This run uses the ASAP7 PDK with modified .lib files. The gates' delay, capacitance and power values were changed, so the results differ from those of the original ASAP7. The other PDK files (.lef, .gds, wire RC) are unchanged.

[src/rtl/dram_ctrl_arb.sv]
// RAS/CAS DRAM controller shared by NCH requesters, with an internal
// CAS-before-RAS refresh timer and fixed-priority or round-robin arbitration.
module dram_ctrl_arb #(
  parameter int NCH         = 3,
  parameter int AW          = 23,
  parameter int ROW_BITS    = 12,
  parameter int COL_BITS    = 11,
  parameter int DRAM_AW     = 12,
  parameter int DW          = 32,
  parameter int T_RCD       = 2,
  parameter int T_CAS       = 3,
  parameter int T_RP        = 1,
  parameter int T_RAS_REF   = 5,
  parameter int REFR_PERIOD = 390,
  parameter int ARB_RR      = 0
) (
  input  logic                clk,
  input  logic                reset,
  input  logic [NCH-1:0]      req,
  input  logic [NCH-1:0]      we,
  input  logic [NCH*AW-1:0]   addr,
  input  logic [NCH*DW-1:0]   wdata,
  output logic [DW-1:0]       rdata,
  output logic [NCH-1:0]      ack,
  output logic                busy,
  output logic                ref_overrun,
  input  logic [DW-1:0]       dram_dq,
  output logic [DW-1:0]       dram_di,
  output logic                dram_t,
  output logic [DRAM_AW-1:0]  dram_a,
  output logic                dram_we,
  output logic                dram_ras,
  output logic                dram_cas
);

  localparam int CW        = (NCH > 1) ? $clog2(NCH) : 1;
  localparam int RW        = (REFR_PERIOD > 1) ? $clog2(REFR_PERIOD) : 1;
  localparam int T_ACC_END = 2 + T_RCD + T_CAS + T_RP;
  localparam int T_REF_END = 2 + T_RAS_REF + T_RP;
  localparam int T_MAX     = (T_ACC_END > T_REF_END) ? T_ACC_END : T_REF_END;
  localparam int CNTW      = $clog2(T_MAX + 1);

  localparam logic [1:0] S_IDLE = 2'd0;
  localparam logic [1:0] S_ACC  = 2'd1;
  localparam logic [1:0] S_REF  = 2'd2;

  // Edge numbers (counted from the grant edge) at which each strobe moves
  localparam logic [CNTW-1:0] K_RAS  = CNTW'(1);
  localparam logic [CNTW-1:0] K_COL  = CNTW'(2);
  localparam logic [CNTW-1:0] K_CAS  = CNTW'(1 + T_RCD);
  localparam logic [CNTW-1:0] K_WEH  = CNTW'(T_RCD + T_CAS);
  localparam logic [CNTW-1:0] K_REL  = CNTW'(1 + T_RCD + T_CAS);
  localparam logic [CNTW-1:0] K_ACK  = CNTW'(1 + T_RCD + T_CAS + T_RP);
  localparam logic [CNTW-1:0] K_AEND = CNTW'(T_ACC_END);
  localparam logic [CNTW-1:0] K_RCAS = CNTW'(1);
  localparam logic [CNTW-1:0] K_RRAS = CNTW'(2);
  localparam logic [CNTW-1:0] K_RCH  = CNTW'(4);
  localparam logic [CNTW-1:0] K_RRH  = CNTW'(2 + T_RAS_REF);
  localparam logic [CNTW-1:0] K_REND = CNTW'(T_REF_END);

  typedef struct packed {
    logic [CW-1:0] ch;
    logic          we;
    logic [AW-1:0] addr;
    logic [DW-1:0] wdata;
  } acc_req_t;

  logic [NCH-1:0][AW-1:0] ch_addr;
  logic [NCH-1:0][DW-1:0] ch_wdata;
  logic [NCH-1:0]         ack_oh;
  logic [1:0]             state;
  logic [CNTW-1:0]        cnt, k;
  logic [RW-1:0]          tmr;
  logic                   tmr_exp, ref_pending, ref_again, ref_grant;
  logic [CW-1:0]          rr_ptr, gnt_ch;
  logic                   gnt_vld;
  acc_req_t               cur;

  for (genvar i = 0; i < NCH; i++) begin : g_ch
    assign ch_addr[i]  = addr[i*AW +: AW];
    assign ch_wdata[i] = wdata[i*DW +: DW];
    assign ack_oh[i]   = (cur.ch == CW'(i));
  end

  assign busy      = (state != S_IDLE);
  assign k         = cnt + 1'b1;
  assign tmr_exp   = (tmr == '0);
  assign ref_grant = (state == S_IDLE) && ref_pending;

  // Descending scan so the last hit is the first channel in search order;
  // fixed priority is round-robin with the start pinned at channel 0.
  always_comb begin
    int idx;
    gnt_vld = 1'b0;
    gnt_ch  = '0;
    idx     = 0;
    for (int j = NCH-1; j >= 0; j--) begin
      idx = (ARB_RR != 0) ? int'(rr_ptr) + j : j;
      if (idx >= NCH) idx = idx - NCH;
      if (req[idx]) begin
        gnt_vld = 1'b1;
        gnt_ch  = CW'(idx);
      end
    end
  end

  always_ff @(posedge clk) begin
    if (reset) tmr <= RW'(REFR_PERIOD - 1);
    else if (tmr_exp) tmr <= RW'(REFR_PERIOD - 1);
    else tmr <= tmr - 1'b1;
  end

  // An expiry on the grant edge is remembered so the pending flag survives
  // the clear at RAS-fall; any other expiry while pending is an overrun.
  always_ff @(posedge clk) begin
    if (reset) begin
      ref_pending <= 1'b0;
      ref_again   <= 1'b0;
      ref_overrun <= 1'b0;
    end else begin
      if (tmr_exp && ref_pending && !ref_grant) ref_overrun <= 1'b1;
      if (state == S_REF && k == K_RRAS) begin
        ref_pending <= ref_again | tmr_exp;
        ref_again   <= 1'b0;
      end else begin
        if (tmr_exp) ref_pending <= 1'b1;
        if (tmr_exp && ref_grant) ref_again <= 1'b1;
      end
    end
  end

  always_ff @(posedge clk) begin
    if (reset) begin
      state    <= S_IDLE;
      cnt      <= '0;
      cur      <= '0;
      rr_ptr   <= '0;
      rdata    <= '0;
      ack      <= '0;
      dram_a   <= '0;
      dram_di  <= '0;
      dram_t   <= 1'b1;
      dram_we  <= 1'b1;
      dram_ras <= 1'b1;
      dram_cas <= 1'b1;
    end else begin
      case (state)
        S_IDLE: begin
          ack <= '0;
          cnt <= '0;
          if (ref_pending) begin
            state <= S_REF;
          end else if (gnt_vld) begin
            state     <= S_ACC;
            cur.ch    <= gnt_ch;
            cur.we    <= we[gnt_ch];
            cur.addr  <= ch_addr[gnt_ch];
            cur.wdata <= ch_wdata[gnt_ch];
            dram_a    <= DRAM_AW'(ch_addr[gnt_ch][COL_BITS +: ROW_BITS]);
            rr_ptr    <= (gnt_ch == CW'(NCH - 1)) ? '0 : gnt_ch + 1'b1;
          end
        end
        S_ACC: begin
          cnt <= k;
          if (k == K_RAS) dram_ras <= 1'b0;
          if (k == K_COL) begin
            dram_a <= DRAM_AW'(cur.addr[COL_BITS-1:0]);
            if (cur.we) begin
              dram_we <= 1'b0;
              dram_t  <= 1'b0;
              dram_di <= cur.wdata;
            end
          end
          if (k == K_CAS) dram_cas <= 1'b0;
          if (k == K_WEH && cur.we) dram_we <= 1'b1;
          if (k == K_REL) begin
            dram_ras <= 1'b1;
            dram_cas <= 1'b1;
            dram_a   <= '0;
            dram_t   <= 1'b1;
            dram_di  <= '0;
            if (!cur.we) rdata <= dram_dq;
          end
          if (k == K_ACK) ack <= ack_oh;
          if (k == K_AEND) begin
            ack   <= '0;
            state <= S_IDLE;
          end
        end
        S_REF: begin
          cnt <= k;
          if (k == K_RCAS) dram_cas <= 1'b0;
          if (k == K_RRAS) dram_ras <= 1'b0;
          if (k == K_RCH)  dram_cas <= 1'b1;
          if (k == K_RRH)  dram_ras <= 1'b1;
          if (k == K_REND) state <= S_IDLE;
        end
        default: state <= S_IDLE;
      endcase
    end
  end

endmodule
[config.mk]
export PLATFORM = asap7
export DESIGN_NAME = dram_ctrl_arb
export DESIGN_NICKNAME = d
export VERILOG_FILES = /design/src/rtl/dram_ctrl_arb.sv
export SDC_FILE = /design/constraint.sdc
export NUM_CORES = 1
export LEC_CHECK = 0
export ABC_AREA = 1
export BUFFER_PORTS_ARGS = -buffer_cell BUFx2_ASAP7_75t_R
export CAP_MARGIN = 20
export CELL_PAD_IN_SITES_DETAIL_PLACEMENT = 0
export CELL_PAD_IN_SITES_GLOBAL_PLACEMENT = 1
export CORE_MARGIN = 1.2
export CORE_UTILIZATION = 45
export CORNER = TC
export CTS_BUF_LIST = BUFx4_ASAP7_75t_R BUFx8_ASAP7_75t_R
export CTS_CLUSTER_SIZE = 12
export DETAILED_ROUTE_END_ITERATION = 8
export GPL_TIMING_DRIVEN = 0
export PLACE_DENSITY = 0.9
export SLEW_MARGIN = 20
export SYNTH_ARGS = -nofsm -noshare
export SYNTH_HDL_FRONTEND = slang
export SYNTH_SLANG_ARGS = --single-unit
export TC_NLDM_LIB_FILES = /design/modified/asap7sc7p5t_AO_RVT_TT_nldm_211120.lib /design/modified/asap7sc7p5t_INVBUF_RVT_TT_nldm_220122.lib /design/modified/asap7sc7p5t_OA_RVT_TT_nldm_211120.lib /design/modified/asap7sc7p5t_SIMPLE_RVT_TT_nldm_211120.lib /design/modified/asap7sc7p5t_SEQ_RVT_TT_nldm_220123.lib
[constraint.sdc]
# times in ps, capacitances in fF
create_clock -name clk -period 422 [get_ports clk]
set_input_delay 63.3 -clock clk [delete_from_list [all_inputs] [get_ports clk]]
set_output_delay 63.3 -clock clk [all_outputs]
set_load 1 [all_outputs]
[asap7_excerpts/config.mk]
# Excerpt of asap7/config.mk
# The design's config.mk overrides what is set with ?=.
export DONT_USE_CELLS          = *x1p*_ASAP7* *xp*_ASAP7*
export DONT_USE_CELLS          += SDF* ICG*
export PLACE_DENSITY ?= 0.60
export MIN_ROUTING_LAYER       ?= M2
export MIN_CLK_ROUTING_LAYER   ?= M4
export MAX_ROUTING_LAYER       ?= M7
[asap7_excerpts/tech.lef]
# Excerpt of asap7/lef/asap7_tech_1x_201209.lef
LAYER M2
  TYPE ROUTING ;
  DIRECTION HORIZONTAL ;
  WIDTH 0.018 ;
  PITCH 0.045 0.036 ;
END M2
LAYER M3
  TYPE ROUTING ;
  DIRECTION VERTICAL ;
  PITCH 0.036 ;
  WIDTH 0.018 ;
END M3
LAYER M4
  TYPE ROUTING ;
  DIRECTION HORIZONTAL ;
  PITCH 0.048 ;
  WIDTH 0.024 ;
END M4
LAYER M5
  TYPE ROUTING ;
  DIRECTION VERTICAL ;
  PITCH 0.048 ;
  WIDTH 0.024 ;
END M5
LAYER M6
  TYPE ROUTING ;
  DIRECTION HORIZONTAL ;
  PITCH 0.064 ;
  WIDTH 0.032 ;
END M6
LAYER M7
  TYPE ROUTING ;
  DIRECTION VERTICAL ;
  PITCH 0.064 ;
  WIDTH 0.032 ;
  TYPE ROUTING ;
  DIRECTION VERTICAL ;
END M7
# Excerpt of asap7/lef/asap7sc7p5t_28_R_1x_220121a.lef
SITE asap7sc7p5t
  CLASS CORE ;
  SIZE 0.054 BY 0.270 ;
END asap7sc7p5t
[asap7_excerpts/setRC.tcl]
# Excerpt of asap7/setRC.tcl
# Resistance in kohm and capacitance in fF, per um of wire. Final timing uses extracted values instead.
set_layer_rc -layer M2 -resistance 4.62311E-02 -capacitance 1.84542E-01
set_layer_rc -layer M3 -resistance 3.63251E-02 -capacitance 1.53955E-01
set_layer_rc -layer M4 -resistance 2.03083E-02 -capacitance 1.89434E-01
set_layer_rc -layer M5 -resistance 1.93005E-02 -capacitance 1.71593E-01
set_layer_rc -layer M6 -resistance 1.18619E-02 -capacitance 1.76146E-01
set_layer_rc -layer M7 -resistance 1.25311E-02 -capacitance 1.47030E-01
set_wire_rc -signal -resistance 3.23151E-02 -capacitance 1.73323E-01
set_wire_rc -clock -resistance 5.13971E-02 -capacitance 1.44549E-01
[asap7_excerpts/modified/cells.lib]
/* modified .lib: these are not the original PDK's values */
/* An excerpt, not the whole library; the values are the modified ones that the flow read. It holds,
   for a selection of cell families, the type with the most total area after synthesis of the first
   run. It also covers part of the worst setup path after synthesis of the first run. Delay tables
   are given for some arcs of that path, cut to the rows and columns near its slews and loads. Of an
   arc's conditions, only those that set its delay on the path are kept. The other tables are
   samples, cut to their first index points. All files have the units and conditions of the first.
   Everything else is left out. */
/* /design/modified/asap7sc7p5t_AO_RVT_TT_nldm_211120.lib (modified) */
library (asap7sc7p5t_AO_RVT_TT_nldm_211120) {
  delay_model : table_lookup;
  capacitive_load_unit (1,ff);
  leakage_power_unit : "1pW";
  time_unit : "1ps";
  voltage_unit : "1V";
  nom_voltage : 0.7;
  lu_table_template (delay_template_7x7_x1) {
    variable_1 : input_net_transition;
    variable_2 : total_output_net_capacitance;
  }
  cell (AO21x1_ASAP7_75t_R) {
    area : 0.08748;
    leakage_power () {
      value : 86.1464;
    }
    pin (Y) {
      direction : output;
      function : "(A1 * A2) + (B)";
      timing () {
        related_pin : "A1";
        timing_sense : positive_unate;
        timing_type : combinational;
        cell_rise (delay_template_7x7_x1) {
          index_1 ("5, 10");
          index_2 ("0.72, 1.44");
          values ( \
            "26.4207, 31.6065", \
            "28.1763, 33.3595" \
          );
        }
      }
    }
    pin (A1) {
      direction : input;
      capacitance : 0.511543;
      rise_capacitance : 0.511543;
      fall_capacitance : 0.503681;
    }
    pin (A2) {
      direction : input;
      capacitance : 0.524418;
      rise_capacitance : 0.524418;
      fall_capacitance : 0.524041;
    }
    pin (B) {
      direction : input;
      capacitance : 0.525078;
      rise_capacitance : 0.519349;
      fall_capacitance : 0.525078;
    }
  }
}
/* /design/modified/asap7sc7p5t_INVBUF_RVT_TT_nldm_220122.lib (modified) */
library (asap7sc7p5t_INVBUF_RVT_TT_nldm_211120) {
  lu_table_template (delay_template_7x7_x1) {
    variable_1 : input_net_transition;
    variable_2 : total_output_net_capacitance;
  }
  power_lut_template (power_template_7x7_x1) {
    variable_1 : input_transition_time;
    variable_2 : total_output_net_capacitance;
  }
  cell (BUFx12f_ASAP7_75t_R) {
    area : 0.26244;
    leakage_power () {
      value : 466.571;
    }
    pin (Y) {
      direction : output;
      function : "A";
    }
    pin (A) {
      direction : input;
      capacitance : 1.66344;
      rise_capacitance : 1.66344;
      fall_capacitance : 1.6624;
    }
  }
  cell (BUFx3_ASAP7_75t_R) {
    area : 0.08748;
    pin (Y) {
      direction : output;
      function : "A";
      timing () {
        related_pin : "A";
        timing_sense : positive_unate;
        timing_type : combinational;
        cell_rise (delay_template_7x7_x1) {
          index_1 ("10, 20, 40, 80");
          index_2 ("2.88, 5.76, 11.52");
          values ( \
            "26.5242, 32.2616, 42.985", \
            "30.968, 36.667, 47.2752", \
            "38.1738, 43.9681, 54.7101", \
            "47.951, 53.799, 64.5493" \
          );
        }
        cell_fall (delay_template_7x7_x1) {
          index_1 ("5, 10, 20");
          index_2 ("2.88, 5.76, 11.52");
          values ( \
            "25.6587, 30.7705, 39.8145", \
            "27.9703, 33.0801, 42.1548", \
            "32.9615, 38.043, 46.8875" \
          );
        }
      }
    }
    pin (A) {
      direction : input;
      capacitance : 0.447009;
      rise_capacitance : 0.447009;
      fall_capacitance : 0.446992;
    }
  }
  cell (BUFx4_ASAP7_75t_R) {
    area : 0.10206;
    pin (Y) {
      direction : output;
      function : "A";
      timing () {
        related_pin : "A";
        timing_sense : positive_unate;
        timing_type : combinational;
        cell_rise (delay_template_7x7_x1) {
          index_1 ("40, 80");
          index_2 ("11.52, 23.04, 46.08");
          values ( \
            "62.5086, 78.6578, 110.092", \
            "76.5839, 92.8307, 124.087" \
          );
        }
      }
    }
    pin (A) {
      direction : input;
      capacitance : 0.382513;
      rise_capacitance : 0.382513;
      fall_capacitance : 0.382402;
    }
  }
  cell (INVx1_ASAP7_75t_R) {
    area : 0.04374;
    leakage_power () {
      value : 22.5099;
    }
    pin (Y) {
      direction : output;
      function : "!A";
      internal_power () {
        related_pin : "A";
        rise_power (power_template_7x7_x1) {
          index_1 ("5, 10");
          index_2 ("0.72, 1.44");
          values ( \
            "0.113066, 0.116024", \
            "0.1081, 0.110891" \
          );
        }
      }
    }
    pin (A) {
      direction : input;
      capacitance : 0.626127;
      rise_capacitance : 0.626127;
      fall_capacitance : 0.625843;
    }
  }
  cell (INVx3_ASAP7_75t_R) {
    area : 0.0729;
    pin (Y) {
      direction : output;
      function : "!A";
      timing () {
        related_pin : "A";
        timing_sense : negative_unate;
        timing_type : combinational;
        cell_rise (delay_template_7x7_x1) {
          index_1 ("10, 20, 40, 80");
          index_2 ("5.76, 11.52, 23.04");
          values ( \
            "11.7298, 18.4503, 31.8903", \
            "15.04, 21.723, 35.1422", \
            "20.4199, 28.4251, 41.9155", \
            "27.7287, 38.849, 55.1406" \
          );
        }
      }
    }
    pin (A) {
      direction : input;
      capacitance : 1.78453;
      rise_capacitance : 1.7834;
      fall_capacitance : 1.78453;
    }
  }
}
/* /design/modified/asap7sc7p5t_OA_RVT_TT_nldm_211120.lib (modified) */
library (asap7sc7p5t_OA_RVT_TT_nldm_211120) {
  lu_table_template (delay_template_7x7_x1) {
    variable_1 : input_net_transition;
    variable_2 : total_output_net_capacitance;
  }
  power_lut_template (power_template_7x7_x1) {
    variable_1 : input_transition_time;
    variable_2 : total_output_net_capacitance;
  }
  cell (OAI21x1_ASAP7_75t_R) {
    area : 0.11664;
    leakage_power () {
      value : 57.4348;
    }
    pin (Y) {
      direction : output;
      function : "(!A1 * !A2) + (!B)";
      timing () {
        related_pin : "B";
        timing_sense : negative_unate;
        timing_type : combinational;
        when : "(!A1 * A2)";
        cell_fall (delay_template_7x7_x1) {
          index_1 ("40, 80, 160");
          index_2 ("0.72, 1.44, 2.88");
          values ( \
            "15.3394, 18.6658, 24.06", \
            "19.8273, 24.3266, 31.6631", \
            "25.7011, 31.6553, 41.3872" \
          );
        }
      }
      internal_power () {
        related_pin : "B";
        when : "(!A1 * A2)";
        rise_power (power_template_7x7_x1) {
          index_1 ("5, 10");
          index_2 ("0.72, 1.44, 2.88");
          values ( \
            "0.20401, 0.206201, 0.209722", \
            "0.198067, 0.202036, 0.203478" \
          );
        }
      }
    }
    pin (A1) {
      direction : input;
      capacitance : 1.20139;
      rise_capacitance : 1.20139;
      fall_capacitance : 1.18481;
    }
    pin (A2) {
      direction : input;
      capacitance : 1.0287;
      rise_capacitance : 1.0287;
      fall_capacitance : 1.02862;
    }
    pin (B) {
      direction : input;
      capacitance : 1.35075;
      rise_capacitance : 1.34843;
      fall_capacitance : 1.35075;
    }
  }
}
/* /design/modified/asap7sc7p5t_SIMPLE_RVT_TT_nldm_211120.lib (modified) */
library (asap7sc7p5t_SIMPLE_RVT_TT_nldm_211120) {
  lu_table_template (delay_template_7x7_x1) {
    variable_1 : input_net_transition;
    variable_2 : total_output_net_capacitance;
  }
  cell (AND3x1_ASAP7_75t_R) {
    area : 0.08748;
    leakage_power () {
      value : 70.532;
    }
    pin (Y) {
      direction : output;
      function : "(A * B * C)";
      timing () {
        related_pin : "A";
        timing_sense : positive_unate;
        timing_type : combinational;
        cell_rise (delay_template_7x7_x1) {
          index_1 ("5, 10, 20");
          index_2 ("0.72, 1.44, 2.88");
          values ( \
            "21.2461, 24.915, 31.1896", \
            "22.503, 26.2178, 32.4203", \
            "25.2831, 28.8912, 35.1547" \
          );
        }
      }
    }
    pin (A) {
      direction : input;
      capacitance : 0.454111;
      rise_capacitance : 0.453609;
      fall_capacitance : 0.454111;
    }
    pin (B) {
      direction : input;
      capacitance : 0.425822;
      rise_capacitance : 0.425822;
      fall_capacitance : 0.416648;
    }
    pin (C) {
      direction : input;
      capacitance : 0.425263;
      rise_capacitance : 0.425263;
      fall_capacitance : 0.415243;
    }
  }
  cell (NAND2x1_ASAP7_75t_R) {
    area : 0.08748;
    leakage_power () {
      value : 56.566;
    }
    pin (Y) {
      direction : output;
      function : "(!A) + (!B)";
      timing () {
        related_pin : "A";
        timing_sense : negative_unate;
        timing_type : combinational;
        cell_rise (delay_template_7x7_x1) {
          index_1 ("5, 10");
          index_2 ("0.72, 1.44, 2.88");
          values ( \
            "9.54693, 12.274, 17.593", \
            "11.1251, 13.9417, 19.2429" \
          );
        }
      }
    }
    pin (A) {
      direction : input;
      capacitance : 0.851557;
      rise_capacitance : 0.851557;
      fall_capacitance : 0.820415;
    }
    pin (B) {
      direction : input;
      capacitance : 0.851685;
      rise_capacitance : 0.850405;
      fall_capacitance : 0.851685;
    }
  }
  cell (NOR2x1_ASAP7_75t_R) {
    area : 0.08748;
    leakage_power () {
      value : 40.2108;
    }
    pin (Y) {
      direction : output;
      function : "(!A * !B)";
    }
    pin (A) {
      direction : input;
      capacitance : 1.02139;
      rise_capacitance : 0.983018;
      fall_capacitance : 1.02139;
    }
    pin (B) {
      direction : input;
      capacitance : 1.03752;
      rise_capacitance : 1.03752;
      fall_capacitance : 1.035;
    }
  }
  cell (NOR2x2_ASAP7_75t_R) {
    area : 0.1458;
    pin (Y) {
      direction : output;
      function : "(!A * !B)";
      timing () {
        related_pin : "B";
        timing_sense : negative_unate;
        timing_type : combinational;
        cell_rise (delay_template_7x7_x1) {
          index_1 ("10, 20, 40");
          index_2 ("1.44, 2.88, 5.76");
          values ( \
            "8.60514, 11.1999, 16.2252", \
            "10.8125, 13.9287, 18.9553", \
            "13.7657, 17.8313, 24.3156" \
          );
        }
      }
    }
    pin (A) {
      direction : input;
      capacitance : 1.96941;
      rise_capacitance : 1.89989;
      fall_capacitance : 1.96941;
    }
    pin (B) {
      direction : input;
      capacitance : 2.09185;
      rise_capacitance : 2.09185;
      fall_capacitance : 2.08439;
    }
  }
  cell (OR3x1_ASAP7_75t_R) {
    area : 0.08748;
    leakage_power () {
      value : 55.3204;
    }
    pin (Y) {
      direction : output;
      function : "(A) + (B) + (C)";
      timing () {
        related_pin : "A";
        timing_sense : positive_unate;
        timing_type : combinational;
        cell_rise (delay_template_7x7_x1) {
          index_1 ("5, 10, 20");
          index_2 ("0.72, 1.44");
          values ( \
            "18.4935, 22.7473", \
            "20.8228, 25.0685", \
            "24.819, 29.075" \
          );
        }
      }
    }
    pin (A) {
      direction : input;
      capacitance : 0.479122;
      rise_capacitance : 0.479122;
      fall_capacitance : 0.477424;
    }
    pin (B) {
      direction : input;
      capacitance : 0.44798;
      rise_capacitance : 0.438812;
      fall_capacitance : 0.44798;
    }
    pin (C) {
      direction : input;
      capacitance : 0.448212;
      rise_capacitance : 0.438188;
      fall_capacitance : 0.448212;
    }
  }
  cell (XOR2x2_ASAP7_75t_R) {
    area : 0.16038;
    leakage_power () {
      value : 93.3251;
    }
    pin (Y) {
      direction : output;
      function : "(A * !B) + (!A * B)";
      timing () {
        related_pin : "A";
        timing_sense : positive_unate;
        timing_type : combinational;
        when : "!B";
        cell_rise (delay_template_7x7_x1) {
          index_1 ("5, 10");
          index_2 ("1.44, 2.88, 5.76");
          values ( \
            "21.5015, 25.1481, 31.3977", \
            "22.6275, 26.2716, 32.5211" \
          );
        }
      }
    }
    pin (A) {
      direction : input;
      capacitance : 0.930045;
      rise_capacitance : 0.847538;
      fall_capacitance : 0.930045;
    }
    pin (B) {
      direction : input;
      capacitance : 0.981751;
      rise_capacitance : 0.981751;
      fall_capacitance : 0.97398;
    }
  }
}
/* /design/modified/asap7sc7p5t_SEQ_RVT_TT_nldm_220123.lib (modified) */
library (asap7sc7p5t_SEQ_RVT_TT_nldm_220123) {
  lu_table_template (delay_template_7x7) {
    variable_1 : input_net_transition;
    variable_2 : total_output_net_capacitance;
  }
  power_lut_template (passive_power_template_7x1) {
    variable_1 : input_transition_time;
  }
  cell (DFFHQNx1_ASAP7_75t_R) {
    area : 0.2916;
    leakage_power () {
      value : 126.355;
    }
    pin (QN) {
      direction : output;
      function : "IQN";
      timing () {
        related_pin : "CLK";
        timing_sense : non_unate;
        timing_type : rising_edge;
        cell_rise (delay_template_7x7) {
          index_1 ("5, 10, 20");
          index_2 ("0.72, 1.44");
          values ( \
            "49.6987, 54.864", \
            "51.528, 56.6991", \
            "54.9818, 60.1544" \
          );
        }
      }
    }
    pin (CLK) {
      direction : input;
      capacitance : 0.498473;
      rise_capacitance : 0.49819;
      fall_capacitance : 0.498473;
      internal_power () {
        when : "(!D * !QN)";
        fall_power (passive_power_template_7x1) {
          index_1 ("5, 10");
          values ( \
            "0.350041, 0.347947" \
          );
        }
      }
    }
    pin (D) {
      direction : input;
      capacitance : 0.586763;
      rise_capacitance : 0.586763;
      fall_capacitance : 0.583491;
    }
    ff (IQN,IQNN) {
      clocked_on : "CLK";
      next_state : "!D";
    }
  }
}
# results with the modified .lib
# Cells and area after synthesis of the first run, for the excerpt's cell types

Instances and area:

| cell type        | number | area (um^2) |
|---|---|---|
| DFFHQNx1         | 147    | 42.865 |
| OAI21x1          | 192    | 22.395 |
| INVx1            | 287    | 12.553 |
| AND3x1           | 83     | 7.261 |
| BUFx12f          | 23     | 6.036 |
| NAND2x1          | 66     | 5.774 |
| NOR2x1           | 56     | 4.899 |
| NOR2x2           | 32     | 4.666 |
| AO21x1           | 48     | 4.199 |
| OR3x1            | 48     | 4.199 |
| XOR2x2           | 7      | 1.123 |
| BUFx3            | 12     | 1.050 |
| INVx3            | 3      | 0.219 |
| BUFx4            | 2      | 0.204 |
| other types (19) | 199    | 22.643 |
| total            | 1205   | 140.085 |

# Slew, load and delay along the worst setup path after synthesis of the first run

No wires, ideal clock.

Path type: input to register
Arrival at the input port: 63.3 ps

Arcs:

| cell type | pins | edge in and out | input transition (ps) | fanout | load capacitance (fF) | arc delay (ps) |
|---|---|---|---|---|---|---|
| BUFx3     | A->Y | fall->fall      | 0.0                   | 5      | 5.39                  | 27.8 |
| INVx3     | A->Y | fall->rise      | 22.7                  | 10     | 7.17                  | 17.4 |
| BUFx3     | A->Y | rise->rise      | 22.6                  | 10     | 8.71                  | 43.1 |
| BUFx4     | A->Y | rise->rise      | 40.3                  | 10     | 13.48                 | 65.4 |
| OAI21x1   | B->Y | rise->fall      | 49.6                  | 1      | 2.08                  | 22.6 |
| NOR2x2    | B->Y | fall->rise      | 25.9                  | 1      | 0.59                  | 9.7 |

Arrival: 249.3 ps
Data required time: 400.6 ps
Path slack: 151.3 ps

# results with the modified .lib
==> impl_metrics.json, run 1 <==
{
  "status": "finished clean",
  "crit_fanout": 6,
  "pin_count": 290,
  "yosysSeqAreaShare_pct": 30.6,
  "wl_m2_um": 1230,
  "maxCapViolCount": 0,
  "finalSetupViolations": 0,
  "p_leak_nw": 91.8,
  "grt_pass1_vias": 10300,
  "drtAntennaViolNets": 0,
  "port_buffers": 286,
  "dr_wl_m3_um": 1510,
  "drc": 0,
  "cts_buffer_depth": 2,
  "yosys_warnings": 1,
  "tns_ps": 0,
  "highest_layer": "M5",
  "grt_max_degree": 17,
  "reg2reg_to": "dram_di[29]$_SDFFE_PP0P_",
  "initial_utilization_pct": 46.2,
  "design.die.area_um2": 402,
  "holdPathEnd": "cur[42]$_SDFFE_PP0P_",
  "routed_wirelength_um": 3210,
  "whs_path_depth": 4,
  "pwr_density_cell_nw_per_um2": 4780,
  "place_hpwl_um": 2580,
  "netlist_instances": 1205,
  "grt_pass1_wl_um": 5070,
  "ctsResizeCount": 0,
  "wl_per_cell_um": 1.85,
  "reg2reg_depth": 7,
  "synth_area_leader_cell": "DFFHQNx1",
  "yosysTopAreaCellShare_pct": 30.6,
  "cts_tree": "done",
  "layout_common_cells": "389 x BUFx2, 287 x INVx1, 192 x OAI21x1, 147 x DFFHQNx1, 83 x AND3x1",
  "clock-sinks": 147,
  "num_rows": 64,
  "clk_root_buffer_cell": "BUFx4",
  "vdd_ir_drop_max_uv": 2100,
  "min-delay-start": "addr[56]",
  "ctsHoldBuffers": 73,
  "final-hold-violation-count": 0,
  "min_path_type": "input pin to flop",
  "rsz0062_at_grt": "false",
  "max_slew_margin_pct": 75.5,
  "clk_latency_ps": 106,
  "drive_gt1_share_pct": 41.0,
  "path_clk_slew_ps": 26,
  "h-tree-depth": 4,
  "tightest_slew_ps": 78.5,
  "clock_skew_ps": 7.86,
  "p_total_mw": 0.842,
  "grt_usage_pct": 9.71,
  "ys_top_cells_by_area": "DFFHQNx1 31%, OAI21x1 16%, INVx1 9.0%",
  "vias": 10500,
  "die_x_um": 20.0,
  "wl_m4_um": 257,
  "critPathCaptureType": "output port",
  "dp_slack_ps": 118,
  "die_y_um": 20.0,
  "r2r-start": "cnt[2]$_SDFFE_PP0P_",
  "period_share_pct": 71.0,
  "routabilityCongestion": 0.544,
  "core_area_um2": 303,
  "drt-initial-drc-count": 106,
  "synth_area_um2": 140,
  "syn_to_final_growth_pct": 25.9,
  "startpoint_type": "flop",
  "syn_nets": 1410,
  "layout_min_cycle_time_ps": 300,
  "cp.required_ps": 359,
  "r2r_slack_ps": 133,
  "antennaDiodeCount": 0,
  "ys_ff_latch": 147,
  "worst-setup-path-type": "flop to output port",
  "synth.avg_cell_area_um2": 0.116,
  "final_core_util_pct": 58.1,
  "layout_commonest_cell": "BUFx2",
  "arrival_ps": 236,
  "postCtsSetupBuffers": 0,
  "fmaxAchievable_mhz": 3340,
  "fin_ws_ps": 122,
  "ys_types": 33,
  "nNetsFinal": 1793,
  "overflow": 0,
  "first_pass_iters": 4,
  "slew_viol_final": 0,
  "numCtsBuffers": 17,
  "viasPerCell": 6.06
}
[registers in the layout, summed over array words and instances, names as in the netlist]
| name | flops |
|---|---|
| dram_ras | 1 |
| tmr | 9 |
| dram_cas | 1 |
| ref_pending | 1 |
| ref_again | 1 |
| ack | 3 |
| dram_t | 1 |
| dram_a | 12 |
| dram_we | 1 |
| cnt | 4 |
| rdata | 32 |
| cur | 46 |
| state | 2 |
| dram_di | 32 |
| ref_overrun | 1 |
[stage by stage]
stage                     cells  hold slack [ps]  instance area [µm²]
after detailed placement   1619             62.9                  165
after global placement     1619             63.3                  165
after global routing       1729             1.81                  176
after floorplan            1205             52.9                  140
final                      1729             7.93                  176
after CTS                  1724            0.190                  176
[worst max-delay path by stage]
stage / start / endpoint / slack, ps / cells past startpoint
final: state[0]$_SDFFE_PP0P_ / busy / 122 / 3
after global routing: state[0]$_SDFFE_PP0P_ / busy / 110 / 3
after CTS: state[0]$_SDFFE_PP0P_ / busy / 120 / 3
after detailed placement: reset / rdata[11]$_SDFFE_PP0P_ / 118 / 6
after global placement: reset / rdata[11]$_SDFFE_PP0P_ / 118 / 6
after floorplan: reset / rdata[10]$_SDFFE_PP0P_ / 151 / 6
[kinds of logic after synthesis]
group / synth area share, %
AO/OA/AOI/OAI: 25.4
XOR/XNOR: 0.801
buffers and inverters: 18.2
flip-flops: 30.6
AND/OR/NAND/NOR: 24.9
[area by class of cell]
type / instances / area [µm²]
fillers: 1682 / 127
clock inverters: 15 / 3.08
clock buffers: 17 / 2.90
well taps: 128 / 3.73
multi-input cells: 676 / 71.7
plain buffers: 87 / 12.5
repair buffers: 364 / 26.5
flip-flops and latches: 147 / 42.9
inverters: 295 / 13.1
[metal layers]
layer,global-route usage (%),vias up
M7,0,-
M6,0,0
M5,3.69,0
M4,3.25,203
M3,19.3,485
M2,21.1,5290
M1,-,4492
[synth_stat cells]
master	n
AND2x2	5
AND2x4	28
AND3x1	83
AND3x4	2
AND4x1	5
AO21x1	48
AOI21x1	2
BUFx12f	23
BUFx2	25
BUFx3	12
BUFx4	2
BUFx4f	9
BUFx5	1
BUFx6f	15
DFFHQNx1	147
INVx1	287
INVx2	4
INVx3	3
INVx4	1
NAND2x1	66
NAND2x2	3
NAND3x1	7
NAND3x2	2
NOR2x1	56
NOR2x2	32
NOR3x1	1
OA211x2	1
OA21x2	81
OAI21x1	192
OAI22x1	3
OR2x2	4
OR3x1	48
XOR2x2	7
[critical path, cell delays in order, from the launching register on]
cell,delay (ps)
DFFHQNx1,56
BUFx4f,35
NAND2x1,13
BUFx2,27
[report_power, final]
part	switching [mW]	internal, mW	leakage [nW]
logic	0.136	0.102	70.6
clock network	0.196	0.121	3.22
registers	0.0164	0.271	18.0
total	0.349	0.493	91.8
(Power assumes the default switching activity.)
==> run 2, diff against run 1 <==
Settings changed: ABC_AREA 1 to 0, CORE_UTILIZATION 45 to 36, PLACE_DENSITY 0.9 to 0.8.
Clock period 422 ps to 270 ps, I/O delays scaled along.
# results with the modified .lib
==> impl_metrics.json, run 2 <==
{
  "status": "finished with violations",
  "failed_checks": "setup timing",
  "port_buffers": 288,
  "core_area_um2": 311,
  "synth_area_um2": 114,
  "synthSimpleGateAreaFrac_pct": 21.3,
  "fin_area_um2": 158,
  "grt_max_degree": 17,
  "finalSetupViolations": 128,
  "nNetsFinal": 1527,
  "drc": 0,
  "pin_count": 290,
  "design.die.area_um2": 407,
  "fillCellCount": 1605,
  "initial_utilization_pct": 36.6,
  "synthFlopType": "DFFHQNx1",
  "layoutNonFillerInstCount": 1461,
  "grt_pass1_vias": 9284,
  "clk_latency_ps": 103,
  "largest-register": "cur",
  "synthArstFlopShare_pct": 0,
  "clock_skew_ps": 5.74,
  "h-tree-depth": 4,
  "synth_area_leader_cell": "DFFHQNx1",
  "layout_commonest_cell": "BUFx2",
  "synth_adder_area_share_pct": 0,
  "fin_ws_ps": -102,
  "routabilityCongestion": 0.557,
  "synth_comb_area_leader": "compound AO/OA/AOI/OAI gates",
  "maxCapViolCount": 0,
  "ys_types": 28,
  "synth.avg_cell_area_um2": 0.120,
  "ys_ff_latch": 147,
  "synthTopCellsByCount": "151 x INVx1, 147 x DFFHQNx1, 115 x BUFx2, 84 x NAND2x1, 57 x AND3x1",
  "syn_nets": 1151,
  "crit_fanout": 10,
  "ys_top_cells_by_area": "DFFHQNx1 38%, BUFx2 7.4%, NAND2x1 6.5%",
  "max_slew_margin_pct": 67.6,
  "worst-setup-path-type": "flop to flop",
  "num_rows": 65,
  "period_share_pct": 138,
  "pwr_density_cell_nw_per_um2": 7140,
  "yosysSeqAreaShare_pct": 37.6,
  "placed_area_um2": 142,
  "drive_gt1_share_pct": 50.9,
  "synth_most_common_cell": "INVx1",
  "drtAntennaViolNets": 0,
  "yosys_warnings": 1,
  "cp.required_ps": 353,
  "netlist_instances": 946,
  "die_y_um": 20.2,
  "synth_compound_gate_area_share_pct": 26.1,
  "numCtsBuffers": 17,
  "path_clk_slew_ps": 25,
  "final-hold-violation-count": 0,
  "drt-initial-drc-count": 183,
  "arrival_ps": 456,
  "routed_wirelength_um": 3320,
  "min_path_type": "input pin to flop",
  "cts_tree": "done",
  "critPathCaptureType": "flop",
  "startpoint_type": "flop",
  "cts_buffer_depth": 2,
  "largestRegisters": "cur: 46 flops, dram_di: 32 flops, rdata: 32 flops",
  "grt_pass1_wl_um": 4930,
  "clk_root_buffer_cell": "BUFx4",
  "p_leak_nw": 93.2,
  "die_x_um": 20.2,
  "whs_path_depth": 4,
  "vias": 9925,
  "place_hpwl_um": 2420,
  "synth-xor-area-share_pct": 0.704,
  "overflow": 0,
  "tightest_slew_ps": 104,
  "rsz0062_at_grt": "true",
  "layout_min_cycle_time_ps": 372,
  "wl_per_cell_um": 2.27,
  "yosysTopAreaCellShare_pct": 37.6,
  "largest_register_ff_count": 46,
  "vdd_ir_drop_max_uv": 2930,
  "reg2reg_depth": 8,
  "first_pass_iters": 4,
  "fmaxAchievable_mhz": 2690,
  "syn_to_final_growth_pct": 38.8,
  "grt_usage_pct": 9.58,
  "dp_cells": 1364,
  "viasPerCell": 6.79,
  "clock-sinks": 147,
  "layout_common_cells": "404 x BUFx2, 148 x INVx1, 147 x DFFHQNx1, 55 x AND3x1, 52 x NAND2x1",
  "slew_viol_final": 0,
  "antennaDiodeCount": 0,
  "p_total_mw": 1.13
}
run 2: cell count changes after synthesis, moves of 45 or more:
| cell | delta |
|---|---|
| AO221x1 | +45 |
| AOI21x1 | +47 |
| INVx1 | -136 |
| OA21x2 | -60 |
| BUFx2 | +90 |
| AO32x1 | +47 |
| NOR2x1 | -47 |
| OAI21x1 | -190 |
run 2: final timing paths:
kind | slack [ps] | to | startpoint
max | -102 | dram_di[17]$_SDFFE_PP0P_ | state[1]$_SDFFE_PP0P_
min | 7 | dram_a[6]$_SDFFE_PP0P_ | addr[40]
max reg2reg | -102 | dram_di[17]$_SDFFE_PP0P_ | state[1]$_SDFFE_PP0P_
min reg2reg | 67 | ref_overrun$_SDFFE_PP0P_ | ref_overrun$_SDFFE_PP0P_
run 2: stage by stage:
step / util (%) / worst slack, ps / TNS [ps] / hold slack [ps]
global route: 50.8 / -112 / -8860 / 0.184
global placement: 45.5 / -112 / -10295 / 67.5
floorplan: - / -89.2 / -5986 / 58.0
detailed placement: 45.5 / -114 / -10360 / 67.3
finish: 50.8 / -102 / -7800 / 7.37
CTS: 50.3 / -99.7 / -7734 / 4.09
run 2: layer usage:
metal  global-route usage [%]  up-vias  routed length, µm
M1                          -     3944                  -
M2                       21.6     5158               1310
M3                       16.7      675               1380
M4                       5.28      148                439
M5                       3.71        0                193
M6                          0        0                  0
M7                          0        -                  0
run 2: power breakdown:
group / switching (mW) / internal, mW / leakage (nW) / total, mW
Combinational: 0.127 / 0.144 / 72.5 / 0.271
Clock: 0.245 / 0.176 / 2.78 / 0.421
Sequential: 0.0185 / 0.418 / 17.9 / 0.437
Total: 0.391 / 0.738 / 93.2 / 1.13
run 2: area by class of cell:
type | count | area (µm²) | share of cell area (%)
plain buffers | 78 | 9.46 | 5.99
repair buffers | 404 | 33.9 | 21.4
flip-flops and latches | 147 | 42.9 | 27.1
multi-input cells | 522 | 57.4 | 36.3
inverters | 152 | 6.79 | 4.30
well taps | 130 | 3.79 | 2.40
clock buffers | 18 | 3.08 | 1.95
clock inverters | 10 | 0.802 | 0.507
run 2: kinds of logic after synthesis:
kind of cell,count (synthesis)
AO/OA/AOI/OAI,244
flip-flops,147
XOR/XNOR,5
AND/OR/NAND/NOR,272
buffers and inverters,278
run 2: repair_timing:
action | CTS | global route
endpoints found under the setup margin | 129 | 128
cloned | 15 | 1
hold endpoints to repair | 33 | 2
hold buffers | 65 | 2
pin swaps | 36 | 20
resized for setup | 97 | 14
setup buffers | 26 | 12
run 2: critical path: stages, from the launching register on:
cell      delay (ps)
DFFHQNx1          66
INVx2             11
OR5x1             67
BUFx6f            31
AO21x1            41
BUFx6f            37
BUFx12f           32
OR3x1             42
AOI21x1           21
==> run 3, diff against run 2 <==
Settings changed: CORE_UTILIZATION 36 to 43, PLACE_DENSITY 0.8 to 0.89.
Clock period 270 ps to 479 ps, I/O delays scaled along.
# results with the modified .lib
==> impl_metrics.json, run 3 (synthesis results as in run 2) <==
{
  "period_share_pct": 85.3,
  "highest_layer": "M5",
  "place_hpwl_um": 2360,
  "cts_tree": "done",
  "routabilityCongestion": 0.548,
  "slew_viol_final": 0,
  "viasPerCell": 6.83,
  "drtAntennaViolNets": 0,
  "maxCapViolCount": 0,
  "p_sw_mw": 0.231,
  "combPwrFrac_pct": 20.3,
  "clk_latency_ps": 102,
  "syn_to_final_growth_pct": 28.0,
  "pin_count": 290,
  "p_sw_share_pct": 36.0,
  "layout_commonest_cell": "BUFx2",
  "path_clk_slew_ps": 27,
  "overflow": 0,
  "initial_utilization_pct": 44.1,
  "crit_fanout": 10,
  "max_slew_margin_pct": 71.0,
  "layout_min_cycle_time_ps": 408,
  "num_rows": 59,
  "port_buffers": 288,
  "largest_register_ff_count": 46,
  "grt_max_degree": 17,
  "hold_ws_ps": 23.9,
  "design.die.area_um2": 349,
  "vias": 9671,
  "die_x_um": 18.7,
  "dr_wl_m3_um": 1240,
  "startpoint_type": "flop",
  "largestRegisters": "cur: 46 flops, dram_di: 32 flops, rdata: 32 flops",
  "h-tree-depth": 4,
  "finalSetupViolations": 0,
  "pwr_density_cell_nw_per_um2": 4410,
  "clkPwrFrac_pct": 41.4,
  "core_area_um2": 258,
  "fmaxAchievable_mhz": 2450,
  "wl_m4_um": 448,
  "critPathCaptureType": "flop",
  "first_pass_iters": 5,
  "largest-register": "cur",
  "drive_gt1_share_pct": 46.5,
  "vdd_ir_drop_max_uv": 2390,
  "tns_ps": 0,
  "rsz0062_at_grt": "false",
  "min_path_type": "input pin to flop",
  "cp.required_ps": 564,
  "wl_m2_um": 1150,
  "clock-sinks": 147,
  "drt-initial-drc-count": 276,
  "drc": 0,
  "fillCellCount": 1450,
  "grt_pass1_wl_um": 4560,
  "register_area_um2": 42.9,
  "clock_skew_ps": 5.78,
  "multi_input_area_um2": 54.7,
  "status": "finished clean",
  "p_seq_share_pct": 38.4,
  "worst-setup-path-type": "flop to flop",
  "p_int_mw": 0.411,
  "grt_pass1_vias": 8973,
  "nNetsFinal": 1490,
  "antennaDiodeCount": 0,
  "die_y_um": 18.7,
  "arrival_ps": 494,
  "fin_area_um2": 146,
  "wl_per_cell_um": 2.15,
  "grt_usage_pct": 10.2,
  "routed_wirelength_um": 3040,
  "final-hold-violation-count": 0,
  "layout_common_cells": "435 x BUFx2, 151 x INVx1, 147 x DFFHQNx1, 84 x NAND2x1, 57 x AND3x1",
  "clk_root_buffer_cell": "BUFx4",
  "p_total_mw": 0.643,
  "tightest_slew_ps": 92.9,
  "p_leak_nw": 76.9,
  "numCtsBuffers": 17,
  "placed_area_um2": 138,
  "cts_buffer_depth": 2
}
run 3: cell count changes in the layout (fill, tap and decap cells not counted), moves of 3 or more:
cell     previous run  this run
INVx1             148       151
BUFx6f             48         5
NAND2x2            32         0
BUFx2             404       435
AND2x4              6         0
INVx4               7         1
NAND2x1            52        84
INVx5               0         4
BUFx12f            24         0
AND2x2             12        17
run 3: per-stage QoR:
| stage | util [%] | std cells | worst slack (ps) |
|---|---|---|---|
| 2_1_floorplan | - | 946 | 107 |
| 3_3_place_gp | 53.6 | 1352 | 76.6 |
| 3_5_place_dp | 53.6 | 1352 | 76.5 |
| 4_1_cts | 56.2 | 1405 | 70.5 |
| 5_1_grt | 56.5 | 1416 | 55.1 |
| 6_report | 56.5 | 1416 | 70.5 |
run 3: worst paths after layout:
kind / startpoint / endpoint / slack, ps / depth (start not counted)
hold / removal: dram_dq[20] / rdata[20]$_SDFFE_PP0P_ / 24 / 3
setup / recovery: state[1]$_SDFFE_PP0P_ / dram_di[30]$_SDFFE_PP0P_ / 71 / 8
hold reg to reg: ref_overrun$_SDFFE_PP0P_ / ref_overrun$_SDFFE_PP0P_ / 67 / 2
setup reg to reg: state[1]$_SDFFE_PP0P_ / dram_di[30]$_SDFFE_PP0P_ / 71 / 8
run 3: routing by layer:
metal  vias to the layer above  track usage (%)
M1                        3874                -
M2                        4964             23.5
M3                         687             17.5
M4                         146             5.57
M5                           0             4.06
M6                           0                0
M7                           -                0
run 3: power by group through the flow:
stage               clock network (mW)  registers [mW]  logic [mW]
global placement                     0           0.256       0.126
floorplan                            0           0.254      0.0865
detailed placement                   0           0.256       0.127
global route                     0.278           0.248       0.139
CTS                              0.268           0.247       0.129
finish                           0.266           0.247       0.130
run 3: area by class of cell:
cell class,count,share of cell area [%]
buffer,126,6.61
clock buffer,19,2.23
clock inverter,13,1.30
inverter,152,4.57
multi-input combinational,521,37.5
sequential,147,29.4
tap,118,2.36
timing repair buffer,320,16.0
run 3: worst max-delay path, stage by stage, from the launching register on:
cell and delay (ps):
DFFHQNx1 73, INVx1 32, OR5x1 70, BUFx3 38, AO21x1 42, BUFx6f 32, BUFx6f 33, OR3x1 46
AOI21x1 22
run 3: repair_timing:
item / 4_1_cts / 5_1_grt
hold buffers: 21 / 11
hold endpoints to repair: 21 / 11
setup buffers: 0 / 0
gates resized for setup: 0 / 0
